**config.mk**
```make
export PLATFORM = ihp-sg13g2
export DESIGN_NAME = instr_fetch_unit_flat
export DESIGN_NICKNAME = d
export VERILOG_FILES = /design/src/rtl/instr_fetch_unit_if.sv /design/src/rtl/instr_fetch_unit.sv /design/src/flat_wrapper.sv
export SDC_FILE = /design/constraint.sdc
export NUM_CORES = 1
export LEC_CHECK = 0
export BUFFER_PORTS_ARGS = -buffer_cell sg13g2_buf_2
export CAP_MARGIN = 20
export CORE_ASPECT_RATIO = 1.75
export CORE_MARGIN = 35
export CORE_UTILIZATION = 44
export DETAILED_ROUTE_END_ITERATION = 8
export PLACE_DENSITY_LB_ADDON = 0.05
export SYNTH_ARGS = -nofsm -noshare
export SYNTH_HDL_FRONTEND = slang
export SYNTH_SLANG_ARGS = --single-unit
```
**constraint.sdc**
```tcl
create_clock -name clk_i -period 1.2 [get_ports clk_i]
set_input_delay 0.12 -clock clk_i [delete_from_list [all_inputs] [get_ports clk_i]]
set_output_delay 0.12 -clock clk_i [all_outputs]
set_load 0.005 [all_outputs]
```
**src/rtl/instr_fetch_unit_if.sv**
```systemverilog
// Fetch-unit bus: instruction-memory read port plus the decode-side valid/stall handshake.
// master = fetch unit, slave = memory/decode environment.
interface instr_fetch_unit_if;
  logic [31:0] instr_addr_o;
  logic [31:0] instr_data_i;
  logic        stall_i;
  logic        redirect_valid_i;
  logic [31:0] redirect_pc_i;
  logic        instr_valid_o;
  logic [31:0] instr_o;
  logic [31:0] pc_o;
  logic [31:0] pc_plus4_o;
  logic        fault_o;

  modport master (
    output instr_addr_o,
    input  instr_data_i,
    input  stall_i,
    input  redirect_valid_i,
    input  redirect_pc_i,
    output instr_valid_o,
    output instr_o,
    output pc_o,
    output pc_plus4_o,
    output fault_o
  );

  modport slave (
    input  instr_addr_o,
    output instr_data_i,
    output stall_i,
    output redirect_valid_i,
    output redirect_pc_i,
    input  instr_valid_o,
    input  instr_o,
    input  pc_o,
    input  pc_plus4_o,
    input  fault_o
  );
endinterface

```
**src/rtl/instr_fetch_unit.sv**
```systemverilog
// Instruction fetch unit: owns the PC, fetches from a single-cycle ROM, registers instructions for decode.
// Optional FETCH_PERF_CNT_EN adds fetch/stall performance counters.
module instr_fetch_unit #(
  parameter logic [31:0] RESET_PC             = 32'h0000_0000,
  parameter logic [31:0] INSTR_MEM_SIZE_BYTES = 32'd128
) (
  input  logic                      clk_i,
  input  logic                      rst_ni,
  instr_fetch_unit_if.master        bus
`ifdef FETCH_PERF_CNT_EN
  ,
  output logic [31:0]               fetch_cnt_o,
  output logic [31:0]               stall_cnt_o
`endif
);

  typedef enum logic {
    FETCH = 1'b0,
    HALT  = 1'b1
  } state_t;

  localparam logic [31:0] NOP = 32'h0000_0013;

  state_t      state_q;
  state_t      state_d;
  logic [31:0] pc_q;
  logic [31:0] instr_q;
  logic [31:0] pc_out_q;
  logic        valid_q;
  logic        bad;
  logic        in_fetch;
  logic        do_redirect;
  logic        do_stall;
  logic        do_fault;
  logic        do_take;

  // Redirect beats stall, stall beats the address fault, so a stalled bad PC waits.
  always_comb begin
    bad         = (pc_q[1:0] != 2'b00) || (pc_q >= INSTR_MEM_SIZE_BYTES);
    in_fetch    = (state_q == FETCH);
    do_redirect = in_fetch && bus.redirect_valid_i;
    do_stall    = in_fetch && !bus.redirect_valid_i && bus.stall_i;
    do_fault    = in_fetch && !bus.redirect_valid_i && !bus.stall_i && bad;
    do_take     = in_fetch && !bus.redirect_valid_i && !bus.stall_i && !bad;
  end

  always_ff @(posedge clk_i or negedge rst_ni) begin
    if (!rst_ni) begin
      state_q <= FETCH;
    end else begin
      state_q <= state_d;
    end
  end

  always_comb begin
    state_d = state_q;
    case (state_q)
      FETCH:   if (do_fault) state_d = HALT;
      HALT:    state_d = HALT;
      default: state_d = FETCH;
    endcase
  end

  always_comb begin
    bus.instr_addr_o  = pc_q;
    bus.instr_valid_o = valid_q;
    bus.instr_o       = instr_q;
    bus.pc_o          = pc_out_q;
    bus.pc_plus4_o    = pc_out_q + 32'd4;
    bus.fault_o       = (state_q == HALT);
  end

  // Datapath; in HALT nothing is enabled, which freezes pc_q and keeps valid low.
  always_ff @(posedge clk_i or negedge rst_ni) begin
    if (!rst_ni) begin
      pc_q     <= RESET_PC;
      instr_q  <= NOP;
      pc_out_q <= 32'h0000_0000;
      valid_q  <= 1'b0;
    end else if (do_redirect) begin
      pc_q    <= bus.redirect_pc_i;
      valid_q <= 1'b0;
    end else if (do_fault) begin
      valid_q <= 1'b0;
    end else if (do_take) begin
      instr_q  <= bus.instr_data_i;
      pc_out_q <= pc_q;
      valid_q  <= 1'b1;
      pc_q     <= pc_q + 32'd4;
    end
  end

`ifdef FETCH_PERF_CNT_EN
  always_ff @(posedge clk_i or negedge rst_ni) begin
    if (!rst_ni) begin
      fetch_cnt_o <= 32'd0;
      stall_cnt_o <= 32'd0;
    end else begin
      if (do_take)  fetch_cnt_o <= fetch_cnt_o + 32'd1;
      if (do_stall) stall_cnt_o <= stall_cnt_o + 32'd1;
    end
  end
`endif

endmodule

```
**src/flat_wrapper.sv**
```systemverilog
// flat-port wrapper written by rule: the top's interface ports become plain ports
module instr_fetch_unit_flat 
#(
  parameter logic [31:0] RESET_PC             = 32'h0000_0000,
  parameter logic [31:0] INSTR_MEM_SIZE_BYTES = 32'd128
)
  (clk_i, rst_ni, bus_instr_addr_o, bus_instr_data_i, bus_stall_i, bus_redirect_valid_i, bus_redirect_pc_i, bus_instr_valid_o, bus_instr_o, bus_pc_o, bus_pc_plus4_o, bus_fault_o);
  instr_fetch_unit_if bus_i ();
  input  logic clk_i;
  input  logic rst_ni;
  output wire logic [$bits(bus_i.instr_addr_o)-1:0] bus_instr_addr_o;
  input wire logic [$bits(bus_i.instr_data_i)-1:0] bus_instr_data_i;
  input wire logic [$bits(bus_i.stall_i)-1:0] bus_stall_i;
  input wire logic [$bits(bus_i.redirect_valid_i)-1:0] bus_redirect_valid_i;
  input wire logic [$bits(bus_i.redirect_pc_i)-1:0] bus_redirect_pc_i;
  output wire logic [$bits(bus_i.instr_valid_o)-1:0] bus_instr_valid_o;
  output wire logic [$bits(bus_i.instr_o)-1:0] bus_instr_o;
  output wire logic [$bits(bus_i.pc_o)-1:0] bus_pc_o;
  output wire logic [$bits(bus_i.pc_plus4_o)-1:0] bus_pc_plus4_o;
  output wire logic [$bits(bus_i.fault_o)-1:0] bus_fault_o;
  assign bus_instr_addr_o = bus_i.instr_addr_o;
  assign bus_i.instr_data_i = bus_instr_data_i;
  assign bus_i.stall_i = bus_stall_i;
  assign bus_i.redirect_valid_i = bus_redirect_valid_i;
  assign bus_i.redirect_pc_i = bus_redirect_pc_i;
  assign bus_instr_valid_o = bus_i.instr_valid_o;
  assign bus_instr_o = bus_i.instr_o;
  assign bus_pc_o = bus_i.pc_o;
  assign bus_pc_plus4_o = bus_i.pc_plus4_o;
  assign bus_fault_o = bus_i.fault_o;
  instr_fetch_unit #(.RESET_PC(RESET_PC), .INSTR_MEM_SIZE_BYTES(INSTR_MEM_SIZE_BYTES)) u_core (.clk_i(clk_i), .rst_ni(rst_ni), .bus(bus_i));
endmodule
```
==> results of run 1 <==
==> power by group <==
| part | internal, W | switching, W |
|---|---|---|
| registers | 0.00470 | 0.000115 |
| clock network | 0.00204 | 0.000983 |
| logic | 0.000459 | 0.000304 |
==> cells in the mapped netlist, types with 4 or more instances <==
| cell type | count |
|---|---|
| mux2_1 | 61 |
| buf_1 | 5 |
| nor2_1 | 14 |
| xnor2_1 | 22 |
| buf_8 | 5 |
| inv_1 | 10 |
| nor4_2 | 7 |
| a21oi_1 | 4 |
| nand4_1 | 7 |
| o21ai_1 | 5 |
| dfrbpq_1 | 98 |
| and3_1 | 5 |
| nor2b_1 | 27 |
| xor2_1 | 8 |
| nand2_1 | 13 |
| nand3_1 | 12 |
| nor3_1 | 8 |
==> repair_timing <==
| item | in CTS | in global routing |
|---|---|---|
| setup buffers | 13 | 3 |
| hold buffers | 27 | 16 |
| endpoints found under the setup margin | 63 | 92 |
| gates resized for setup | 20 | 49 |
| endpoints found under the hold margin | 27 | 16 |
| pin swaps | 18 | 13 |
==> layout by cell type, fill, tap and decap left out, types with 5 or more instances in the layout <==
cell | Yosys | final
and3_1 | 5 | 5
buf_1 | 5 | 82
buf_16 | 1 | 27
buf_2 | 3 | 215
buf_8 | 5 | 14
dfrbpq_1 | 98 | 95
dlygate4sd3_1 | 0 | 43
inv_1 | 10 | 23
mux2_1 | 61 | 61
nand2_1 | 13 | 7
nand2_2 | 0 | 6
nand3_1 | 12 | 12
nand4_1 | 7 | 7
nor2_1 | 14 | 10
nor2_2 | 1 | 5
nor2b_1 | 27 | 23
nor4_2 | 7 | 9
o21ai_1 | 5 | 5
xnor2_1 | 22 | 22
xor2_1 | 8 | 8
==> routing by layer <==
layer / vias to the layer above / part of all wire, % / wire (um) / GRT usage, %
Metal1: 1999 / - / - / -
Metal2: 1712 / 55 / 12800 / 17.5
Metal3: 32 / 44 / 10100 / 11.0
Metal4: 0 / 0.91 / 209 / 0.0727
Metal5: - / 0 / 0 / 0
==> state kept, by name, indices dropped and copies added, names as in the netlist <==
signal                    cells
u_core.bus.instr_addr_o      32
u_core.bus.instr_o           32
u_core.bus.pc_o              32
u_core.bus.fault_o            1
u_core.bus.instr_valid_o      1
==> final cells by class <==
type / instances / area, um2
clock buffers: 18 / 757
clock inverters: 14 / 76.2
fillers: 697 / 4420
inverters: 10 / 59.9
multi-input cells: 209 / 2840
flip-flops and latches: 98 / 4810
repair buffers: 367 / 4100
==> worst paths after layout <==
check | from | endpoint | slack [ns] | depth (start not counted)
worst max register to register | u_core.bus.instr_addr_o[0] | u_core.bus.instr_addr_o[5] | -0.06 | 6
worst max-delay path | u_core.bus.pc_o[2] | bus_pc_plus4_o[24] | -0.33 | 8
max in group asynchronous | rst_ni | u_core.bus.pc_o[7] | 0.70 | 3
worst min-delay path | bus_redirect_pc_i[25] | u_core.bus.instr_addr_o[25] | 0.02 | 2
worst min register to register | u_core.bus.pc_o[1] | u_core.bus.pc_o[1] | 0.30 | 1
min in group asynchronous | rst_ni | u_core.bus.instr_o[10] | 0.10 | 1
==> cell families (layout without fill, tap and decap cells) <==
| kind of cell | count (synthesis) | after routing |
|---|---|---|
| mux | 61 | 61 |
| xor+xnor | 30 | 30 |
| compound gates | 12 | 12 |
| flops | 98 | 98 |
| simple gates | 106 | 106 |
| buf+inv | 24 | 409 |
==> per-stage QoR <==
stage | worst slack, ns | power [W]
detailed placement | -0.0821 | 0.00554
finish | -0.331 | 0.00860
CTS | -0.320 | 0.00862
floorplan | -0.0815 | 0.00504
global route | -0.436 | 0.00887
global placement | -0.0737 | 0.00552
==> impl_metrics.toml, run 1 <==
[sta]
final.setup.tns_ns = -6.65
rsz0062_at_grt = "true"
slew_viol_final = 0
slew_headroom_pct = 90.9
fin_ws_ns = -0.331
finClkSkew_ns = 0.00313
drv_fanout = 1
finalHoldViolations = 0
hold_ws_ns = 0.0169
tightest_slew_ns = 0.227
fmax_ghz = 0.653
fin_crit_ns = 1.53
setup_violations = 65
period_share_pct = 128

[clock_network]
cts_htree_levels = 4
clock_path_buffers = 2
cts-root-buf = "buf_8"
path_clk_slew_ns = 0.03
clock_latency_ns = 0.29
cts.sinks = 98
numCtsBuffers = 17
cts_tree = "done"

[global_routing]
grt.total_usage_pct = 7.00
grt_max_degree = 17
grt_pass1_vias = 3830
grt_antenna_before_repair = 0
grt_pass1_wl_mm = 31.1
grt_overflow = 0

[critical_path]
critical_path_class = "reg -> out"
critical_path.max_fanout = 4
cp-end-kind = "output port"
required_ns = 1.08
crit_family = "simple AND/OR/NAND/NOR gates"
cp.arrival_ns = 1.41
slowest_delay_ns = 0.18
crit_path_frequent_cell = "buf_2"
crit_path_start_kind = "register"
path_buf_inv = 4
critPathSlowestCell = "dfrbpq_1"
crit_chain = "and4_1 -> nand4_1 -> buf_4 -> nor3_2 -> buf_2 -> buf_2 -> xor2_1 -> buf_2"

[logic_synthesis]
synth_top_area_share_pct = 61.5
synth_cell_types = 27
synthCells = 331
synth.net_count = 399
synth_compound_area_share_pct = 1.51
synthMuxAreaShare_pct = 14.2
synthTopCellsByArea = "dfrbpq_1, mux2_1, xnor2_1, nor2b_1, nor4_2"
seq_area_frac_synth_pct = 61.5
synth_area_mm2 = 0.00781
avgSynthCellArea_um2 = 23.6
synth_top_cell_by_area = "dfrbpq_1"
synth_seq_cells = 98
yosys_warnings = 1
synth_comb_area_leader = "multiplexers"
synthFlopType = "dfrbpq_1"
synth_xor_area_share_pct = 5.58
yosys.area_share.simple_pct = 13.6

[place]
placed_cell_area_mm2 = 0.0104
dp_cells = 626
place_hpwl_mm = 18.4
gp_congestion = 0.587
port_buffers = 197

[finish]
fin_area_mm2 = 0.0126
drive_gt1_share_pct = 41.2
syn2layout_area_growth_pct = 61.9
nets = 771
fin_cells = 716
utilization_pct = 74.1
diodes = 0

[floorplanning]
core_area_mm2 = 0.0171
start_util_pct = 45.7
die_y_um = 246
die_area_mm2 = 0.0420
num_rows = 45
die_w_um = 171
nWellTaps = 0
pin_count = 198

[detailed_routing]
ant_nets = 0
vias_per_cell = 5.23
vias = 3743
drcViolationCount = 0
detail_route.wl_per_cell_um = 32.2
drt-total-wl_mm = 23.0
dr.pass1.iters = 4
drtIter0Drc = 177

[power]
p_leak_nw = 408
vdd_drop_max_mv = 5.39
p_per_area_mw_per_mm2 = 680

[hold_path]
worstHoldPathType = "in -> reg"

[status]
run_status = "complete, but fails checks"
violations = "fanout limit, setup timing"

[job]
maxCapViolations = 0
(Power assumes the default switching activity.)
==> inputs of run 2 (changes only) <==
GPL_TIMING_DRIVEN = 0   (was unset)
==> run 2 against run 1 <==
Against the previous run:
- the flow still finishes with violations (fanout limit, setup timing)
- sequential power rose by 1%
- fmax fell by 3.9%
- clock skew rose by 0.0020 ns
- count of clock-buffer cells in the layout did not move
- clock power barely moved
- final area rose by 0.75%
- combinational power fell by 13%
- critical path depth fell by 1
- via count fell by 0.61%
- die area did not move
==> impl_metrics.toml, run 2 (synthesis gave the netlist of run 1 again) <==
[finish]
fillCellCount = 690
multi_input_area_mm2 = 0.00289
final_common_cell = "buf_2"
utilization_pct = 74.6
fin_cells = 695
drive_gt1_share_pct = 47.1
syn2layout_area_growth_pct = 63.2
final_cell_mix = "buf_2, dfrbpq_1, buf_1"
nets = 750
seqCellArea_mm2 = 0.00485
diodes = 0

[power]
p_per_area_mw_per_mm2 = 672
vdd_drop_max_mv = 6.19
p_leak_nw = 408
p_total_w = 0.00856

[detailed_routing]
ant_nets = 0
vias_per_cell = 5.35
dr.pass1.iters = 4
detail_route.wl_per_cell_um = 34.1
vias = 3720
drcViolationCount = 0
drtIter0Drc = 148
drt-total-wl_mm = 23.7

[sta]
finalHoldViolations = 0
drv_fanout = 1
finClkSkew_ns = 0.00515
hold_ws_ns = 0.0144
tightest_slew_ns = 0.252
rsz0062_at_grt = "true"
fmax_ghz = 0.627
fin_crit_ns = 1.59
slew_headroom_pct = 89.9
fin_ws_ns = -0.394
slew_viol_final = 0
period_share_pct = 133
setup_violations = 80

[floorplanning]
num_rows = 45
die_w_um = 171
die_area_mm2 = 0.0420
core_area_mm2 = 0.0171
die_y_um = 246
pin_count = 198
start_util_pct = 45.7
nWellTaps = 0

[clock_network]
cts_tree = "done"
clock_latency_ns = 0.30
numCtsBuffers = 17
clock_path_buffers = 2
cts_htree_levels = 4
cts-root-buf = "buf_8"
path_clk_slew_ns = 0.03
cts.sinks = 98

[critical_path]
cp-end-kind = "output port"
crit_path_start_kind = "register"
crit_path_frequent_cell = "nand4_1"
critical_path.max_fanout = 4
critPathSlowestCell = "dfrbpq_2"
cp.arrival_ns = 1.47
required_ns = 1.08
critical_path_class = "reg -> out"
crit_chain = "and3_1 -> nand4_1 -> buf_4 -> nor3_2 -> nand4_1 -> xnor2_1 -> buf_2"
path_buf_inv = 2
crit_family = "simple AND/OR/NAND/NOR gates"
slowest_delay_ns = 0.20

[global_routing]
grt.total_usage_pct = 7.24
grt_antenna_before_repair = 0
grt_pass1_vias = 3844
grt_overflow = 0
grt_pass1_wl_mm = 32.0
grt_max_degree = 17

[status]
violations = "fanout limit, setup timing"
run_status = "complete, but fails checks"

[job]
maxCapViolations = 0

[place]
port_buffers = 197
gp_congestion = 0.590
dp_cells = 555
pre_cts_ws_ns = -0.951
place_hpwl_mm = 17.9

[hold_path]
worstHoldPathType = "in -> reg"
[run 2: cell count changes in the layout (fill, tap and decap cells not counted), moves of 4 or more]
cell,before,now
buf_2,215,211
buf_1,82,69
nor2b_2,4,8
buf_8,14,5
dfrbpq_2,3,28
nor2b_1,23,19
dfrbpq_1,95,70
buf_16,27,36
[run 2: layout make-up]
class	count	share of cell area, %
clock inverters	14	0.598
clock buffers	18	5.94
inverters	10	0.442
multi-input cells	209	22.7
repair buffers	335	30.1
plain buffers	11	2.18
flip-flops and latches	98	38.1
[run 2: metrics by stage]
step                      setup TNS, ns  instance area, um2
after floorplan                  -0.725                7850
after CTS                        -12.61               12400
after global routing             -16.66               12700
after detailed placement         -44.13                9830
after global placement           -52.39                9640
final                            -10.67               12700
[run 2: final timing paths]
check | startpoint | end | slack, ns | cells after the start
min | bus_redirect_pc_i[17] | u_core.bus.instr_addr_o[17] | 0.01 | 2
max in group asynchronous | rst_ni | u_core.bus.instr_addr_o[17] | 0.27 | 5
max reg2reg | u_core.bus.instr_addr_o[13] | u_core.bus.instr_addr_o[4] | -0.14 | 9
max | u_core.bus.pc_o[9] | bus_pc_plus4_o[28] | -0.39 | 7
min in group asynchronous | rst_ni | u_core.bus.pc_o[23] | 0.35 | 3
min reg2reg | u_core.bus.pc_o[0] | u_core.bus.pc_o[0] | 0.28 | 1
[run 2: what timing repair did]
item,4_1_cts,5_1_grt
setup buffers,62,30
hold endpoints to repair,31,10
gates resized for setup,105,38
pin swaps,28,26
endpoints found under the setup margin,95,112
hold buffers,31,10
[run 2: power breakdown]
group          total (W)  internal [W]  switching [W]
Clock            0.00303       0.00204       0.000986
Sequential       0.00487       0.00472       0.000151
Combinational   0.000661      0.000403       0.000258
Total            0.00856       0.00716        0.00140
[run 2: routing by layer]
| layer | routed length [um] | global-route usage (%) | vias to the layer above |
|---|---|---|---|
| Metal2 | 13100 | 18.3 | 1718 |
| Metal5 | 7 | 0 | - |
| Metal3 | 10300 | 11.3 | 64 |
| Metal1 | - | - | 1936 |
| Metal4 | 327 | 0 | 2 |
==> inputs of run 3 (changes only) <==
CELL_PAD_IN_SITES_DETAIL_PLACEMENT = 1   (was unset)
CELL_PAD_IN_SITES_GLOBAL_PLACEMENT = 1   (was unset)
CORE_UTILIZATION = 35   (was 44)
==> run 3 against run 2 <==
Against the previous run:
- the flow still finishes with violations (fanout limit, setup timing)
- largest cell class unchanged
- global-route usage fell by 0.65 points
- sequential power barely moved
- combinational power rose by 0.6%
- flip-flop and latch count did not move
- critical path depth rose by 2
- critical endpoint is now bus_pc_plus4_o[13]
- setup slack improved by 0.052 ns
- worst hold slack improved by 0.00091 ns
- sequential share of layout area fell by 0.071 points
- utilization fell by 16 points
- clock power barely moved
- non-clock buffer count rose by 3
==> impl_metrics.toml, run 3 (synthesis gave the netlist of run 1 again) <==
[finish]
final_cell_mix = "buf_2, buf_1, dfrbpq_1"
diodes = 0
fillCellCount = 1316
fin_cells = 698
syn2layout_area_growth_pct = 63.6
seqCellArea_mm2 = 0.00486
drive_gt1_share_pct = 47.4
final_common_cell = "buf_2"
multi_input_area_mm2 = 0.00289
nets = 753

[clock_network]
cts.sinks = 98
cts-root-buf = "buf_8"
clock_path_buffers = 2
numCtsBuffers = 17
cts_htree_levels = 4
clock_latency_ns = 0.29
path_clk_slew_ns = 0.03
cts_tree = "done"

[critical_path]
required_ns = 1.08
cp-end-kind = "output port"
rr_startpoint = "u_core.bus.instr_addr_o[24]"
critical_path_class = "reg -> out"
path_buf_inv = 5
path_depth = 9
cp-startpoint = "u_core.bus.pc_o[4]"
slowest_delay_ns = 0.19
critPathSlowestCell = "dfrbpq_2"
cp.arrival_ns = 1.42
crit_path_end = "bus_pc_plus4_o[13]"
timing.rr.end = "u_core.bus.instr_addr_o[3]"
reg2reg_depth = 10
ff2ff_setup_slack_ns = -0.11
crit_chain = "and4_1 -> nand4_1 -> buf_4 -> buf_1 -> buf_8 -> inv_1 -> nand3_1 -> xnor2_1 -> buf_2"
crit_family = "buffers and inverters"
crit_path_start_kind = "register"
critical_path.max_fanout = 5

[detailed_routing]
dr.pass1.iters = 4
vias_per_cell = 5.33
vias = 3722
drtIter0Drc = 180
ant_nets = 0
drt-total-wl_mm = 25.1
detail_route.wl_per_cell_um = 35.9
drcViolationCount = 0

[status]
violations = "fanout limit, setup timing"
run_status = "complete, but fails checks"

[sta]
period_share_pct = 128
finalHoldViolations = 0
drv_fanout = 1
finClkSkew_ns = 0.00573
fin_crit_ns = 1.54
slew_viol_final = 0
fin_ws_ns = -0.342
setup_violations = 82
tightest_slew_ns = 0.239
rsz0062_at_grt = "true"
fmax_ghz = 0.649
final.setup.tns_ns = -9.58
slew_headroom_pct = 90.5

[hold_path]
worstHoldPathType = "in -> reg"
min_from = "bus_redirect_pc_i[7]"

[global_routing]
grt.total_usage_pct = 6.59
grt_antenna_before_repair = 0
grt_max_degree = 17
grt_pass1_wl_mm = 34.7
grt_pass1_vias = 4101
grt_overflow = 0

[power]
p_per_area_mw_per_mm2 = 672
p_total_w = 0.00858
vdd_drop_max_mv = 8.01
p_leak_nw = 628

[floorplanning]
pin_count = 198
die_w_um = 183
die_y_um = 268
core_area_mm2 = 0.0217
nWellTaps = 0
num_rows = 51
die_area_mm2 = 0.0489
start_util_pct = 35.9

[place]
pre_cts_ws_ns = -1.01
gp_congestion = 0.569
place_hpwl_mm = 19.1
dp_cells = 555
port_buffers = 197

[job]
maxCapViolations = 0
run 3: worst min-delay path by stage:
| stage | to | slack (ns) | depth (start not counted) |
|---|---|---|---|
| 2_1_floorplan | u_core.bus.instr_o[0] | 0.19 | 1 |
| 3_3_place_gp | u_core.bus.instr_o[1] | 0.25 | 2 |
| 3_5_place_dp | u_core.bus.instr_o[4] | 0.25 | 2 |
| 4_1_cts | u_core.bus.instr_o[30] | 0.0004 | 2 |
| 5_1_grt | u_core.bus.instr_addr_o[18] | -0.005 | 2 |
| 6_report | u_core.bus.instr_addr_o[7] | 0.02 | 3 |
run 3: what timing repair did:
action | in CTS | in global routing
gates resized for setup | 99 | 47
endpoints found under the hold margin | 35 | 5
hold buffers | 35 | 5
setup buffers | 65 | 17
endpoints found under the setup margin | 102 | 116
pin swaps | 36 | 20
run 3: final cells by class:
cell class	instances	share of cell area (%)
sequential	98	38.0
timing repair buffer	337	30.2
multi-input combinational	209	22.6
clock buffer	18	5.92
inverter	10	0.426
clock inverter	14	0.597
buffer	12	2.24
run 3: worst register-to-register path, stage by stage (launching register included):
cell	delay, ns
dfrbpq_2	0.19
nor4_2	0.16
nand4_1	0.13
buf_2	0.12
nor2_2	0.10
buf_8	0.11
buf_16	0.08
buf_16	0.07
buf_16	0.06
nor3_2	0.03
nor4_2	0.14
run 3: metal layers:
layer	track usage, %	routed length [um]
Metal5	0	0
Metal2	16.1	13500
Metal3	10.7	11300
Metal4	0	246
run 3: per-stage QoR:
step	hold WS (ns)	area [um2]	util (%)
2_1_floorplan	0.191	7850	-
3_3_place_gp	0.253	9640	44.3
3_5_place_dp	0.254	9830	45.2
4_1_cts	0.000447	12300	56.7
5_1_grt	-0.00494	12800	58.7
6_report	0.0153	12800	58.7
run 3: power by group:
part,switching [W],internal [W]
clock network,0.00100,0.00204
logic,0.000261,0.000404
registers,0.000149,0.00472
total,0.00141,0.00717
